### config.mk
export PLATFORM = ihp-sg13g2
export DESIGN_NAME = llr_addr_gen
export DESIGN_NICKNAME = d
export VERILOG_FILES = /design/src/rtl/llr_addr_gen.sv
export SDC_FILE = /design/constraint.sdc
export NUM_CORES = 1
export LEC_CHECK = 0
export ABC_CLOCK_PERIOD_IN_PS = 3000
export BUFFER_PORTS_ARGS = -buffer_cell sg13g2_buf_1
export CAP_MARGIN = 20
export CORE_MARGIN = 25
export CORE_UTILIZATION = 60
export DETAILED_ROUTE_END_ITERATION = 8
export PLACE_DENSITY = 0.95
export SLEW_MARGIN = 15
export SYNTH_ARGS = -nofsm -noshare
export SYNTH_HDL_FRONTEND = slang
export SYNTH_SLANG_ARGS = --single-unit
export TNS_END_PERCENT = 20
### constraint.sdc
create_clock -name clk -period 3 [get_ports clk]
set_input_delay 0.3 -clock clk [delete_from_list [all_inputs] [get_ports clk]]
set_output_delay 0.3 -clock clk [all_outputs]
set_load 0.01 [all_outputs]
### src/rtl/llr_addr_gen.sv
`default_nettype none
// ============================================================================
// Module      : llr_addr_gen
// Description : LLR RAM / intrinsic-info RAM address generator for the LDPC
//               decoder. It follows the controller's phase strobes
//               (initialise / CPU / VPU) and produces registered read and
//               write addresses. In the CPU loop, the circulant shift of the
//               current base-matrix entry is applied modulo DEPTH.
// Revision    : 1.0 - initial release
// ----------------------------------------------------------------------------
// Ports
//   clk, rst_n        : clock, asynchronous active-low reset
//   initial_on        : initialise phase active
//   cpu_on / vpu_on   : CPU / VPU phase active
//   llr_ram_rden      : LLR read strobe (advances read counter)
//   in_info_rden      : intrinsic-RAM read strobe (advances info counter)
//   vpu_wr_addr_en    : VPU write-back strobe
//   cpu_wr_addr_en    : CPU write-back strobe
//   shift_val         : circulant shift, captured on the cpu_on rising edge
//   llr_rd_addr       : LLR RAM read address (registered)
//   llr_wr_addr       : LLR RAM write address (registered)
//   llr_wr_vld        : llr_wr_addr valid this cycle
//   in_info_rd_addr   : intrinsic RAM read address (registered)
//   rd_wrap           : one-cycle pulse after the read counter wraps
//   wr_done           : one-cycle pulse after the write counter wraps
//   phase_err         : sticky protocol-error flag
// ============================================================================
module llr_addr_gen #(
    parameter int ADDR_WIDTH = 8,
    parameter int DEPTH      = 256,
    parameter int RW_DELAY   = 2
) (
    input  logic                  clk,
    input  logic                  rst_n,
    input  logic                  initial_on,
    input  logic                  cpu_on,
    input  logic                  vpu_on,
    input  logic                  llr_ram_rden,
    input  logic                  in_info_rden,
    input  logic                  vpu_wr_addr_en,
    input  logic                  cpu_wr_addr_en,
    input  logic [ADDR_WIDTH-1:0] shift_val,
    output logic [ADDR_WIDTH-1:0] llr_rd_addr,
    output logic [ADDR_WIDTH-1:0] llr_wr_addr,
    output logic                  llr_wr_vld,
    output logic [ADDR_WIDTH-1:0] in_info_rd_addr,
    output logic                  rd_wrap,
    output logic                  wr_done,
    output logic                  phase_err
);

    localparam logic [ADDR_WIDTH:0]   DEPTH_EXT = (ADDR_WIDTH+1)'(DEPTH);
    localparam logic [ADDR_WIDTH-1:0] MAX_CNT   = ADDR_WIDTH'(DEPTH - 1);
    localparam logic [ADDR_WIDTH-1:0] ONE       = ADDR_WIDTH'(1);

    // Counter increment with wrap at DEPTH-1 (DEPTH need not be a power of 2).
    function automatic logic [ADDR_WIDTH-1:0] wrap_inc(input logic [ADDR_WIDTH-1:0] v);
        return (v == MAX_CNT) ? '0 : v + ONE;
    endfunction

    // (a + b) mod DEPTH for a, b < DEPTH: one conditional subtraction suffices.
    function automatic logic [ADDR_WIDTH-1:0] mod_add(input logic [ADDR_WIDTH-1:0] a,
                                                      input logic [ADDR_WIDTH-1:0] b);
        logic [ADDR_WIDTH:0] sum;
        sum = {1'b0, a} + {1'b0, b};
        if (sum >= DEPTH_EXT) begin
            sum = sum - DEPTH_EXT;
        end
        return sum[ADDR_WIDTH-1:0];
    endfunction

    // ------------------------------------------------------------------------
    // State
    // ------------------------------------------------------------------------
    logic                                 initial_on_q, cpu_on_q, vpu_on_q;
    logic [ADDR_WIDTH-1:0]                shift_q,           shift_d;
    logic [ADDR_WIDTH-1:0]                rd_cnt_q,          rd_cnt_d;
    logic [ADDR_WIDTH-1:0]                wr_cnt_q,          wr_cnt_d;
    logic [ADDR_WIDTH-1:0]                info_cnt_q,        info_cnt_d;
    logic [ADDR_WIDTH-1:0]                llr_rd_addr_q,     llr_rd_addr_d;
    logic [ADDR_WIDTH-1:0]                llr_wr_addr_q,     llr_wr_addr_d;
    logic                                 llr_wr_vld_q,      llr_wr_vld_d;
    logic [ADDR_WIDTH-1:0]                in_info_rd_addr_q, in_info_rd_addr_d;
    logic                                 rd_wrap_q,         rd_wrap_d;
    logic                                 wr_done_q,         wr_done_d;
    logic                                 phase_err_q,       phase_err_d;
    logic [RW_DELAY-1:0][ADDR_WIDTH-1:0]  pipe_addr_q,       pipe_addr_d;
    logic [RW_DELAY-1:0]                  pipe_vld_q,        pipe_vld_d;

    // ------------------------------------------------------------------------
    // Combinational helpers
    // ------------------------------------------------------------------------
    logic                  init_rise, cpu_rise, vpu_rise, any_rise;
    logic                  shift_bad, wr_strobe, drain_vld, collide, multi_on;
    logic [ADDR_WIDTH-1:0] shift_load, shift_eff;
    logic [ADDR_WIDTH-1:0] rd_eff, wr_eff, info_eff;

    always_comb begin
        init_rise = initial_on & ~initial_on_q;
        cpu_rise  = cpu_on     & ~cpu_on_q;
        vpu_rise  = vpu_on     & ~vpu_on_q;
        any_rise  = init_rise | cpu_rise | vpu_rise;

        // On a phase-start cycle the counters are treated as already cleared,
        // so a strobe in that same cycle uses address 0 and leaves count 1.
        rd_eff    = any_rise ? '0 : rd_cnt_q;
        wr_eff    = any_rise ? '0 : wr_cnt_q;
        info_eff  = any_rise ? '0 : info_cnt_q;

        // The freshly captured shift is used in the CPU start cycle itself.
        shift_bad  = cpu_rise && ({1'b0, shift_val} >= DEPTH_EXT);
        shift_load = shift_bad ? '0 : shift_val;
        shift_eff  = cpu_rise ? shift_load : shift_q;
        shift_d    = shift_eff;

        // Read side
        rd_cnt_d  = llr_ram_rden ? wrap_inc(rd_eff) : rd_eff;
        rd_wrap_d = llr_ram_rden && (rd_eff == MAX_CNT);
        llr_rd_addr_d = llr_rd_addr_q;
        if (cpu_on) begin
            llr_rd_addr_d = mod_add(rd_eff, shift_eff);
        end else if (vpu_on) begin
            llr_rd_addr_d = rd_eff;
        end

        // Intrinsic-info side
        info_cnt_d        = in_info_rden ? wrap_inc(info_eff) : info_eff;
        in_info_rd_addr_d = info_eff;

        // Initialise write pipeline: aligns LLR writes with intrinsic RAM data.
        pipe_addr_d    = pipe_addr_q;
        pipe_vld_d     = pipe_vld_q;
        pipe_addr_d[0] = info_eff;
        pipe_vld_d[0]  = in_info_rden & initial_on;
        for (int i = 1; i < RW_DELAY; i++) begin
            pipe_addr_d[i] = pipe_addr_q[i-1];
            pipe_vld_d[i]  = pipe_vld_q[i-1];
        end
        drain_vld = pipe_vld_q[RW_DELAY-1];

        // Write side: CPU/VPU write-backs take precedence over draining entries.
        wr_strobe = vpu_wr_addr_en | cpu_wr_addr_en;
        wr_cnt_d  = wr_strobe ? wrap_inc(wr_eff) : wr_eff;
        wr_done_d = wr_strobe && (wr_eff == MAX_CNT);

        llr_wr_addr_d = llr_wr_addr_q;
        llr_wr_vld_d  = 1'b0;
        if (cpu_wr_addr_en) begin
            llr_wr_addr_d = mod_add(wr_eff, shift_eff);
            llr_wr_vld_d  = 1'b1;
        end else if (vpu_wr_addr_en) begin
            llr_wr_addr_d = wr_eff;
            llr_wr_vld_d  = 1'b1;
        end else if (drain_vld) begin
            llr_wr_addr_d = pipe_addr_q[RW_DELAY-1];
            llr_wr_vld_d  = 1'b1;
        end

        // Sticky protocol error
        collide     = wr_strobe & drain_vld;
        multi_on    = (initial_on & cpu_on) | (initial_on & vpu_on) | (cpu_on & vpu_on);
        phase_err_d = phase_err_q | collide | multi_on | shift_bad;
    end

    // ------------------------------------------------------------------------
    // Registers
    // ------------------------------------------------------------------------
    always_ff @(posedge clk or negedge rst_n) begin
        if (!rst_n) begin
            initial_on_q      <= 1'b0;
            cpu_on_q          <= 1'b0;
            vpu_on_q          <= 1'b0;
            shift_q           <= '0;
            rd_cnt_q          <= '0;
            wr_cnt_q          <= '0;
            info_cnt_q        <= '0;
            llr_rd_addr_q     <= '0;
            llr_wr_addr_q     <= '0;
            llr_wr_vld_q      <= 1'b0;
            in_info_rd_addr_q <= '0;
            rd_wrap_q         <= 1'b0;
            wr_done_q         <= 1'b0;
            phase_err_q       <= 1'b0;
            pipe_addr_q       <= '0;
            pipe_vld_q        <= '0;
        end else begin
            initial_on_q      <= initial_on;
            cpu_on_q          <= cpu_on;
            vpu_on_q          <= vpu_on;
            shift_q           <= shift_d;
            rd_cnt_q          <= rd_cnt_d;
            wr_cnt_q          <= wr_cnt_d;
            info_cnt_q        <= info_cnt_d;
            llr_rd_addr_q     <= llr_rd_addr_d;
            llr_wr_addr_q     <= llr_wr_addr_d;
            llr_wr_vld_q      <= llr_wr_vld_d;
            in_info_rd_addr_q <= in_info_rd_addr_d;
            rd_wrap_q         <= rd_wrap_d;
            wr_done_q         <= wr_done_d;
            phase_err_q       <= phase_err_d;
            pipe_addr_q       <= pipe_addr_d;
            pipe_vld_q        <= pipe_vld_d;
        end
    end

    assign llr_rd_addr     = llr_rd_addr_q;
    assign llr_wr_addr     = llr_wr_addr_q;
    assign llr_wr_vld      = llr_wr_vld_q;
    assign in_info_rd_addr = in_info_rd_addr_q;
    assign rd_wrap         = rd_wrap_q;
    assign wr_done         = wr_done_q;
    assign phase_err       = phase_err_q;

endmodule
`default_nettype wire

After elaboration in Yosys (flattened, before gate mapping)
Cells that the tools add are included.
{"block": "op_classes", "mux": 20, "n_eq_ne": 3, "n_bitwise": 18, "addsub": 7, "reduce_logical": 4, "n_lt_le_gt_ge": 2}
{"operator": "$mux W8", "count": 17}
{"operator": "$add A8 B1 Y8 const B", "count": 3}
{"operator": "$eq A8 B8 Y1 const B", "count": 3}
{"operator": "$add A8 B8 Y9", "count": 2}
{"operator": "$ge A9 B9 Y1 const B", "count": 2}
{"operator": "$sub A8 B1 Y8 const B", "count": 2}
{"operator": "$and A1 B1 Y1", "count": 8}
{"operator": "$or A1 B1 Y1", "count": 7}
{"operator": "$mux W1", "count": 3}
{"operator": "$not A1 Y1", "count": 3}
{"operator": "$reduce_bool A3 Y1", "count": 1}
{"operator": "$logic_and A1 B1 Y1", "count": 2}
{"operator": "$reduce_bool A2 Y1", "count": 1}
{"block": "word_totals", "reg_bits": 73, "word_cells": 70, "out_inout_bits": 28}

Logic depth before layout (Yosys ltp)
Gate-level depths: netlist of run 1.
{"block": "depth", "depth_word": 9, "mapped_depth": 11, "depth_no_buf": 10}

Least setup slack after synthesis of run 1
OpenSTA, ideal clock, no wires.
{"block": "synth_path", "path_kind": "input port to flip-flop", "start": "in cpu_on", "end": "reg llr_rd_addr_q[7], in the netlist llr_rd_addr[7]", "path_buffers": 1, "required_time_ns": 2.882, "path_slack_ns": 1.171, "stages": 10, "t_arrival_ns": 1.712, "cell_sequence": "nor2b_2 buf_8 mux2_2 a221oi_1 a221oi_1 nor3_2 or4_1 and4_1 a21o_1 and3_1"}
{"block": "synth_between", "elab_chain_cells": 8, "elab_cells_between_ends": 12, "classes_between": "add/sub: 2; order compare: 1; mux: 5; bitwise: 3; reduce/logical: 1"}
{"item": "start: declaration", "line": "36", "text": "input logic cpu_on,"}
{"item": "$and A1 B1 Y1", "line": "100", "text": "cpu_rise = cpu_on & ~cpu_on_q;"}
{"item": "$or A1 B1 Y1 (2 in a row)", "line": "102", "text": "any_rise = init_rise | cpu_rise | vpu_rise;"}
{"item": "$mux W8", "line": "106", "text": "rd_eff = any_rise ? '0 : rd_cnt_q;"}
{"item": "$add A8 B8 Y9", "line": "65", "text": "sum = {1'b0, a} + {1'b0, b};"}
{"item": "$sub A8 B1 Y8 or $ge A9 B9 Y1 (tied branches)", "line": "67, 66"}
{"item": "$mux W8", "line": "66", "text": "if (sum >= DEPTH_EXT) begin"}
{"item": "$mux W8", "line": "120", "text": "if (cpu_on) begin"}
{"item": "end signal: assignment", "line": "194", "text": "llr_rd_addr_q <= llr_rd_addr_d;"}
{"item": "end: declaration", "line": "80", "text": "logic [ADDR_WIDTH-1:0] llr_rd_addr_q, llr_rd_addr_d;"}
Several ways; a longest one is shown, not always the timed one. The select of a mux whose other input is x is not followed.
A chain may end at the register's enable or synchronous reset.

Worst setup path in the final report of run 1
{"block": "layout_path", "start": "reg cpu_on_q", "end": "reg llr_rd_addr_q[7], in the netlist llr_rd_addr[7]"}
{"block": "layout_between", "elab_chain_cells": 9, "elab_cells_between_ends": 12, "classes_between": "add/sub: 2; order compare: 1; mux: 5; bitwise: 4"}
{"item": "start: declaration", "line": "75", "text": "logic initial_on_q, cpu_on_q, vpu_on_q;"}
{"item": "start signal: assignment", "line": "188", "text": "cpu_on_q <= cpu_on;"}
{"item": "$not A1 Y1 *", "line": "100"}
{"item": "$and A1 B1 Y1 *", "line": "100"}
{"item": "$or A1 B1 Y1 (2 in a row)", "line": "102"}
{"item": "$mux W8", "line": "106"}
{"item": "$add A8 B8 Y9", "line": "65"}
{"item": "$sub A8 B1 Y8 or $ge A9 B9 Y1 (tied branches)", "line": "67, 66"}
{"item": "$mux W8", "line": "66"}
{"item": "$mux W8 *", "line": "120"}
Every way passes the cells marked *; elsewhere a longest branch is shown, timed or not. The select of a mux whose other input is x is not followed.

==> results of run 1 <==
[cell families after synthesis]
kind of cell / Yosys count / share of synthesized area, %
simple gates: 163 / 20.1
flops: 73 / 51.2
compound gates: 61 / 9.27
xor+xnor: 49 / 10.2
buf+inv: 45 / 4.54
mux: 18 / 4.70
[how the worst max path moves through the flow]
stage | startpoint | endpoint | slack, ns | cells after the start
2_1_floorplan | cpu_on | llr_rd_addr[7]$_DFFE_PN0P_ | 1.17 | 10
3_3_place_gp | cpu_on | llr_rd_addr[7]$_DFFE_PN0P_ | 0.80 | 11
3_5_place_dp | cpu_on | llr_rd_addr[7]$_DFFE_PN0P_ | 0.68 | 11
4_1_cts | cpu_on_q$_DFF_PN0_ | llr_rd_addr[7]$_DFFE_PN0P_ | 0.92 | 10
5_1_grt | cpu_on_q$_DFF_PN0_ | llr_rd_addr[7]$_DFFE_PN0P_ | 0.75 | 10
6_report | cpu_on_q$_DFF_PN0_ | llr_rd_addr[7]$_DFFE_PN0P_ | 0.89 | 10
[synthesized netlist by cell type (3+ instances only)]
| library cell | count | area (um^2) |
|---|---|---|
| nor2_1 | 47 | 341 |
| and4_1 | 3 | 43.5 |
| xor2_1 | 14 | 203 |
| a221oi_1 | 14 | 203 |
| nor3_1 | 11 | 99.8 |
| nor2b_1 | 7 | 63.5 |
| o21ai_1 | 12 | 109 |
| buf_1 | 26 | 189 |
| nand3_1 | 15 | 136 |
| a21oi_1 | 29 | 263 |
| dfrbpq_1 | 73 | 3580 |
| nand4_1 | 4 | 43.5 |
| a21o_1 | 4 | 50.8 |
| mux2_1 | 17 | 308 |
| nand2_1 | 32 | 232 |
| xnor2_1 | 35 | 508 |
| inv_1 | 16 | 87.1 |
| or2_1 | 7 | 63.5 |
| and2_1 | 19 | 172 |
| and3_1 | 3 | 38.1 |
| nor4_1 | 4 | 43.5 |
| nand2b_1 | 5 | 45.4 |
[metal layers]
metal   share of wire (%)  track usage, %  vias to the layer above
Metal2                 54            20.6                     1445
Metal4                5.3          0.0746                        0
Metal3                 40            11.0                      133
Metal5                  0               0                        -
Metal1                  -               -                     1582
[sequential cells by signal (all words and copies together) (netlist names), 2 cells and up]
name         count
info_cnt_q       8
pipe_addr_d      8
wr_cnt_q         8
llr_rd_addr      8
pipe_addr_q      8
pipe_vld_q       2
shift_q          8
rd_cnt_q         8
llr_wr_addr      8
[worst max-delay path, cell delays in order, from the launching register on]
cell and delay, ns:
dfrbpq_1 0.18, nor2b_2 0.14, buf_1 0.21, mux2_1 0.28, a221oi_1 0.26, a221oi_1 0.17
nor3_2 0.19, or4_1 0.14, and4_1 0.18, a21o_1 0.12, and3_1 0.12
[stage by stage]
stage               instances  power, uW  area, um^2  setup WS, ns  util (%)
finish                    482       2370        7750         0.890      68.4
global route              482       2460        7750         0.752      68.4
CTS                       482       2390        7750         0.922      68.4
detailed placement        458       1720        7320         0.677      64.6
global placement          458       1700        7320         0.799      64.6
floorplan                 409       1620        6990          1.17         -
[power by group through the flow]
stage	registers (uW)	logic, uW	clock network, uW
floorplan	1440	180	0
detailed placement	1440	277	0
finish	1430	278	667
global route	1440	311	715
global placement	1440	264	0
CTS	1430	279	679
[area by class of cell]
cell class | instances | area share, %
clock buffer | 17 | 5.05
clock inverter | 7 | 0.491
inverter | 16 | 1.12
multi-input combinational | 291 | 39.9
sequential | 73 | 46.1
timing repair buffer | 78 | 7.30
==> reports/qor.yml, run 1 <==
flow_run:
  cap_violations: 0
place:
  dpl.hpwl_mm: 10.5
  portBuffers: 44
  routabilityCongestion: 0.476
worst_hold_path:
  hold_path_startpoint: "initial_on"
  holdCritPathClass: "input port to flip-flop"
  hold_path_end: "initial_on_q$_DFF_PN0_"
  timing.hold.worst_path_depth: 1
cells_and_area:
  area.growth.synth_to_final_pct: 11.0
  fillers: 506
  drive_above_1_share_pct: 4.15
  seq_area_um2: 3580
  insertedDiodeCount: 0
  layout.cells.most_common_list: "buf_1 (78), dfrbpq_1 (73), nor2_1 (47)"
  multi_input_area_um2: 3090
  final_net_count: 494
  mostFrequentLayoutCell: "buf_1"
setup_path:
  startpoint_kind_of_the_worst_setup_timing_path: "flip-flop"
  timing.reg2reg.worst_path_depth: 10
  path_max_fanout: 6
  timing.setup.critical_path_class: "flip-flop to flip-flop"
  critPathCaptureType: "flip-flop"
  cp.required_ns: 3.21
  r2r_slack_ns: 0.89
  arrival_ns: 2.32
  critical_path.reg2reg.endpoint: "llr_rd_addr[7]$_DFFE_PN0P_"
  rr_startpoint: "cpu_on_q$_DFF_PN0_"
logic_synthesis:
  synth_flop_cell: "dfrbpq_1"
  synth_cell_type_count: 30
  synth_area_per_cell_um2: 17.1
  ys_warn_count: 1
  netlist_instances: 409
  netlist_area_um2: 6990
  synth_sequential_area_ratio_pct: 51.2
  nets_in_the_synthesized_netlist: 426
  synth.ff_latch_count: 73
sta:
  slew_limit_fails: 0
  hold_viol: 0
  period_share_pct: 70.3
  setup_repair_after_global_routing_missed_its_margin: "no"
  setup_total_negative_slack_ns: 0
  fmax_mhz: 474
  fin_skew_ns: 0.00432
  slew-limit-headroom_pct: 77.7
  pins_over_their_fanout_limit: 1
  tightest_slew_ns: 0.560
  setup_violations: 0
  finalWorstPathRequiredPeriod_ns: 2.11
  fin_hold_ws_ns: 0.153
clock_network:
  path_clk_slew_ns: 0.03
  cts.path.max_buffers: 2
  cts_resized: 0
  worst_skew_pair.late_latency_ns: 0.33
  hold_buffers: 0
  tritoncts: "done"
  cts_htree_levels: 4
  cts_sink_count: 73
  tritoncts.num_buffers: 17
  number_of_buffers_added_for_setup_after_cts: 0
  cts_root_buf: "buf_4"
die:
  rows: 28
  design.core.area_um2: 11300
  well_tap_count: 0
  die_wd_um: 158
  start_util_pct: 61.7
  io_pins: 45
  die-area_um2: 24900
  dieHeight_um: 158
routing:
  metal2_length_mm: 7.21
  viasPerCell: 6.56
  routedWlPerCell_um: 27.5
  detailroute.wirelength.metal3_mm: 5.33
  firstDrtPassIters: 4
  detail_route.iter0.violations: 274
  detailroute.wirelength.metal4_um: 701
  postRouteWirelength_mm: 13.2
  number_of_vias_in_the_routed_layout: 3160
  detail_route.drc_violations: 0
  ant_nets: 0
power_and_ir_drop:
  pwr-share-comb_pct: 11.7
  power.switching_uw: 455
  seqPwrFrac_pct: 60.2
  power_density_nw_per_um2: 306
  cellInternalPower_uw: 1920
  cellLeakagePower_uw: 0.275
  clockPowerShare_pct: 28.1
  vdd.ir_drop.worst_v: 0.00333
  swShare_pct: 19.2
grt:
  grt_antenna_before_repair: 0
  grt_pass1_vias: 3100
  grt_max_degree: 17
  overflow: 0
  gr-usage-all-layers_pct: 7.64
  grt_first_pass_wirelength_mm: 20.8
status:
  run_status: "finished, violations left"
  violations_in_the_final_reports: "max-fanout violations"
Power figures use the tool's default switching activity.
==> run 2, diff against run 1 <==
ABC_CLOCK_PERIOD_IN_PS = 2150   (was 3000)
CORE_UTILIZATION = 58   (was 60)
PLACE_DENSITY = 0.93   (was 0.95)
clock period = 2.15 ns   (was 3 ns; I/O delays follow)
==> run 2 against run 1 <==
The flow still finishes with violations (max-fanout violations). Setup slack got worse by 0.70 ns. First-iteration DRC count decreased by 28%. Sequential share of layout area decreased by 0.18 points. Worst hold slack got worse by 0.092 ns. Die area increased by 2.4%. Clock skew decreased by 0.00056 ns. Critical path depth unchanged. Cell area increased by 0.40%. Register-to-register slack got worse by 0.70 ns. Count of clock-buffer cells in the layout unchanged. Critical endpoint is now llr_wr_addr[7]$_DFFE_PN0P_.
==> reports/qor.yml, run 2 (synthesis results as in run 1) <==
sta:
  hold_viol: 0
  fin_skew_ns: 0.00376
  slew_limit_fails: 0
  finalWorstPathRequiredPeriod_ns: 1.96
  pins_over_their_fanout_limit: 1
  slew-limit-headroom_pct: 85.9
  setup_violations: 0
  setup_repair_after_global_routing_missed_its_margin: "no"
  setup_total_negative_slack_ns: 0
  period_share_pct: 91.1
  fmax_mhz: 510
  tightest_slew_ns: 0.354
place:
  dpl.hpwl_mm: 10.1
  routabilityCongestion: 0.483
  portBuffers: 44
grt:
  grt_pass1_vias: 3140
  overflow: 0
  grt_max_degree: 17
  gr-usage-all-layers_pct: 7.14
  grt_antenna_before_repair: 0
  grt_first_pass_wirelength_mm: 20.6
cells_and_area:
  insertedDiodeCount: 0
  final_net_count: 498
  area.growth.synth_to_final_pct: 11.4
  layout.cells.most_common_list: "buf_1 (81), dfrbpq_1 (73), nor2_1 (47)"
  fin_util_pct: 67.5
  drive_above_1_share_pct: 4.32
  mostFrequentLayoutCell: "buf_1"
setup_path:
  arrival_ns: 2.17
  startpoint_kind_of_the_worst_setup_timing_path: "flip-flop"
  path_max_fanout: 7
  critPathCaptureType: "flip-flop"
  timing.setup.critical_path_class: "flip-flop to flip-flop"
  cp.required_ns: 2.36
routing:
  firstDrtPassIters: 4
  routedWlPerCell_um: 26.7
  number_of_vias_in_the_routed_layout: 3183
  postRouteWirelength_mm: 13.0
  detail_route.drc_violations: 0
  detail_route.iter0.violations: 198
  viasPerCell: 6.55
  ant_nets: 0
status:
  violations_in_the_final_reports: "max-fanout violations"
  run_status: "finished, violations left"
clock_network:
  cts_htree_levels: 4
  tritoncts: "done"
  tritoncts.num_buffers: 17
  worst_skew_pair.late_latency_ns: 0.33
  number_of_buffers_added_for_setup_after_cts: 0
  cts_root_buf: "buf_4"
  cts_sink_count: 73
  path_clk_slew_ns: 0.03
  cts.path.max_buffers: 2
  hold_buffers: 0
  cts_resized: 0
die:
  well_tap_count: 0
  design.core.area_um2: 11500
  die-area_um2: 25500
  die_wd_um: 160
  rows: 28
  dieHeight_um: 160
  start_util_pct: 60.6
  io_pins: 45
worst_hold_path:
  holdCritPathClass: "input port to flip-flop"
power_and_ir_drop:
  vdd.ir_drop.worst_v: 0.00332
  power_density_nw_per_um2: 426
  cellLeakagePower_uw: 0.286
flow_run:
  cap_violations: 0
## run 2: changes by cell type in the layout (fill, tap and decap cells not counted)
cell / before / now
buf_1: 78 / 81
buf_2: 0 / 1
## run 2: power breakdown
group	switching, uW	internal (uW)	total (uW)
Sequential	45.9	1950	2000
Clock	365	570	935
Combinational	225	161	386
Total	635	2680	3320
## run 2: final timing paths
kind,start,endpoint,slack [ns],depth (start not counted)
worst max register to register,cpu_on_q$_DFF_PN0_,llr_wr_addr[7]$_DFFE_PN0P_,0.19,10
worst min register to register,pipe_vld_q[0]$_DFF_PN0_,pipe_vld_q[1]$_DFF_PN0_,0.20,0
max in group asynchronous,rst_n,llr_rd_addr[0]$_DFFE_PN0P_,1.40,4
worst max-delay path,cpu_on_q$_DFF_PN0_,llr_wr_addr[7]$_DFFE_PN0P_,0.19,10
min in group asynchronous,rst_n,shift_q[7]$_DFF_PN0_,0.19,1
worst min-delay path,llr_ram_rden,rd_cnt_q[0]$_DFF_PN0_,0.06,2
## run 2: area by class of cell
type	instances	area (um^2)
Fill cell	511	3750
Clock buffer	17	392
Inverter	16	87.1
Clock inverter	7	38.1
Sequential cell	73	3580
Timing Repair Buffer	82	597
Multi-Input combinational cell	291	3090
## run 2: worst max-delay path, cell delays in order (launching register included)
cell and delay [ns]:
dfrbpq_1 0.18, nor2b_2 0.13, buf_1 0.22, mux2_1 0.28, a22oi_1 0.12, o21ai_1 0.10, nor4_1 0.28, nor4_1 0.13
nor3_1 0.18, xnor2_1 0.13, a21oi_1 0.07
## run 2: per-stage QoR
stage | cells | cell area [um^2] | power [uW] | setup WS (ns) | hold slack (ns)
2_1_floorplan | 409 | 6990 | 2260 | 0.406 | 0.184
6_report | 486 | 7780 | 3320 | 0.190 | 0.0611
5_1_grt | 486 | 7780 | 3450 | 0.0982 | 0.0310
4_1_cts | 486 | 7780 | 3330 | 0.245 | 0.0428
3_5_place_dp | 462 | 7350 | 2400 | 0.0725 | 0.190
3_3_place_gp | 462 | 7350 | 2380 | 0.218 | 0.190
## run 2: layer usage
metal | global-route usage [%] | wire, um | up-vias
Metal5 | 0 | 21 | -
Metal4 | 0.139 | 670 | 3
Metal3 | 10.8 | 5510 | 120
Metal2 | 18.5 | 6780 | 1467
Metal1 | - | - | 1593
==> run 3, diff against run 2 <==
SETUP_SLACK_MARGIN = 0.3   (was not set)
==> run 3 against run 2 <==
The run still ends with max-fanout violations unresolved. Combinational power grew 1%. Clock power about the same. Global-route usage hardly changed. Worst hold slack worse by 0.012 ns.
==> reports/qor.yml, run 3 (synthesis results as in run 1) <==
power_and_ir_drop:
  power.switching_uw: 638
  swShare_pct: 19.2
  seqPwrFrac_pct: 60.1
  vdd.ir_drop.worst_v: 0.00332
  cellLeakagePower_uw: 0.283
  total_power_uw: 3320
  pwr-share-comb_pct: 11.8
  clockPowerShare_pct: 28.2
  cellInternalPower_uw: 2680
  power_density_nw_per_um2: 424
setup_path:
  path_cells: "nor2b_2, mux2_2, a221oi_1, a221oi_1, nor3_2, or4_1, and4_1, a21o_1, and3_1"
  timing.setup.critical_path_class: "flip-flop to flip-flop"
  critical_path.reg2reg.endpoint: "llr_rd_addr[7]$_DFFE_PN0P_"
  startpoint_kind_of_the_worst_setup_timing_path: "flip-flop"
  r2r_slack_ns: 0.36
  timing.reg2reg.worst_path_depth: 9
  crit_path_top_delay_cell: "a221oi_1"
  path_max_fanout: 5
  critical_path.most_common_cell: "a221oi_1"
  arrival_ns: 2.01
  critPathCaptureType: "flip-flop"
  rr_startpoint: "cpu_on_q$_DFF_PN0_"
  critical_path.max_stage_delay_ns: 0.25
  cp.required_ns: 2.37
die:
  die-area_um2: 25500
  die_wd_um: 160
  rows: 28
  well_tap_count: 0
  io_pins: 45
  design.core.area_um2: 11500
  dieHeight_um: 160
  start_util_pct: 60.6
sta:
  period_share_pct: 83.4
  slew-limit-headroom_pct: 85.7
  fin_skew_ns: 0.00387
  fmax_mhz: 558
  pins_over_their_fanout_limit: 1
  setup_violations: 0
  setup_repair_after_global_routing_missed_its_margin: "yes"
  finalWorstPathRequiredPeriod_ns: 1.79
  tightest_slew_ns: 0.358
  slew_limit_fails: 0
  setup_total_negative_slack_ns: 0
  hold_viol: 0
worst_hold_path:
  hold_path_end: "initial_on_q$_DFF_PN0_"
  hold_path_startpoint: "initial_on"
  holdCritPathClass: "input port to flip-flop"
  timing.hold.worst_path_depth: 1
routing:
  viasPerCell: 6.59
  firstDrtPassIters: 4
  postRouteWirelength_mm: 13.2
  detail_route.iter0.violations: 251
  number_of_vias_in_the_routed_layout: 3222
  detail_route.drc_violations: 0
  routedWlPerCell_um: 27.0
  ant_nets: 0
place:
  routabilityCongestion: 0.483
  portBuffers: 44
  dpl.hpwl_mm: 10.1
flow_run:
  cap_violations: 0
cells_and_area:
  layout.cells.most_common_list: "buf_1 (83), dfrbpq_1 (73), nor2_1 (47)"
  mostFrequentLayoutCell: "buf_1"
  area.growth.synth_to_final_pct: 12.1
  insertedDiodeCount: 0
  drive_above_1_share_pct: 5.73
  fin_util_pct: 67.9
  fillers: 505
  final_net_count: 501
clock_network:
  cts.path.max_buffers: 2
  hold_buffers: 0
  cts_sink_count: 73
  cts_htree_levels: 4
  path_clk_slew_ns: 0.03
  tritoncts: "done"
  cts_root_buf: "buf_4"
  tritoncts.num_buffers: 17
  worst_skew_pair.late_latency_ns: 0.34
grt:
  grt_antenna_before_repair: 0
  grt_pass1_vias: 3155
  gr-usage-all-layers_pct: 7.18
  overflow: 0
  grt_first_pass_wirelength_mm: 20.7
  grt_max_degree: 17
status:
  violations_in_the_final_reports: "max-fanout violations"
  run_status: "finished, violations left"
-- run 3: cell types whose count changed in the layout (fill, tap and decap cells not counted), sizes merged --
cell and delta:
buf +3
-- run 3: worst max-delay path: cells and delay by family, from the launching register on --
| family | cells | cell delay (ns) |
|---|---|---|
| compound gates | 3 | 0.51 |
| simple gates | 5 | 0.74 |
| mux | 1 | 0.24 |
| flops | 1 | 0.18 |
-- run 3: layout make-up --
cell class,instances,area [um^2],share of cell area [%]
inverter,16,88.9,1.13
timing repair buffer,85,621,7.92
clock buffer,17,392,5.00
clock inverter,7,38.1,0.486
multi-input combinational,291,3120,39.8
sequential,73,3580,45.6
-- run 3: worst max path at each step --
stage	end	cells after the start	from	slack, ns
after floorplan	llr_rd_addr[7]$_DFFE_PN0P_	10	cpu_on	0.41
after global placement	llr_wr_addr[7]$_DFFE_PN0P_	11	cpu_on	0.22
after detailed placement	llr_wr_addr[7]$_DFFE_PN0P_	11	cpu_on	0.07
after CTS	llr_rd_addr[7]$_DFFE_PN0P_	10	cpu_on_q$_DFF_PN0_	0.31
after global routing	llr_rd_addr[7]$_DFFE_PN0P_	9	cpu_on_q$_DFF_PN0_	0.28
final	llr_rd_addr[7]$_DFFE_PN0P_	9	cpu_on_q$_DFF_PN0_	0.36
-- run 3: what timing repair did --
item | in CTS | in global routing
endpoints found under the setup margin | 2 | 7
resized for setup | 1 | 6
setup buffers | 0 | 3
pin swaps | 0 | 4
-- run 3: through the flow --
stage / setup slack (ns) / area, um^2 / hold WS [ns] / instances
final: 0.358 / 7830 / 0.0493 / 489
after global routing: 0.278 / 7830 / 0.0289 / 489
after CTS: 0.307 / 7790 / 0.0428 / 486
after detailed placement: 0.0725 / 7350 / 0.190 / 462
after global placement: 0.218 / 7350 / 0.190 / 462
after floorplan: 0.406 / 6990 / 0.184 / 409
-- run 3: metal layers --
| metal | wire [um] | GRT usage [%] | share of wire, % |
|---|---|---|---|
| Metal5 | 0 | 0 | 0 |
| Metal4 | 782 | 0.192 | 5.9 |
| Metal3 | 5490 | 10.9 | 42 |
| Metal2 | 6940 | 18.5 | 53 |
-- run 3: power groups by stage --
stage / Clock [uW] / Sequential [uW] / Combinational [uW]
finish: 936 / 2000 / 391
global placement: 0 / 2010 / 368
floorplan: 0 / 2010 / 251
CTS: 947 / 2000 / 387
detailed placement: 0 / 2010 / 384
global route: 1020 / 2000 / 434
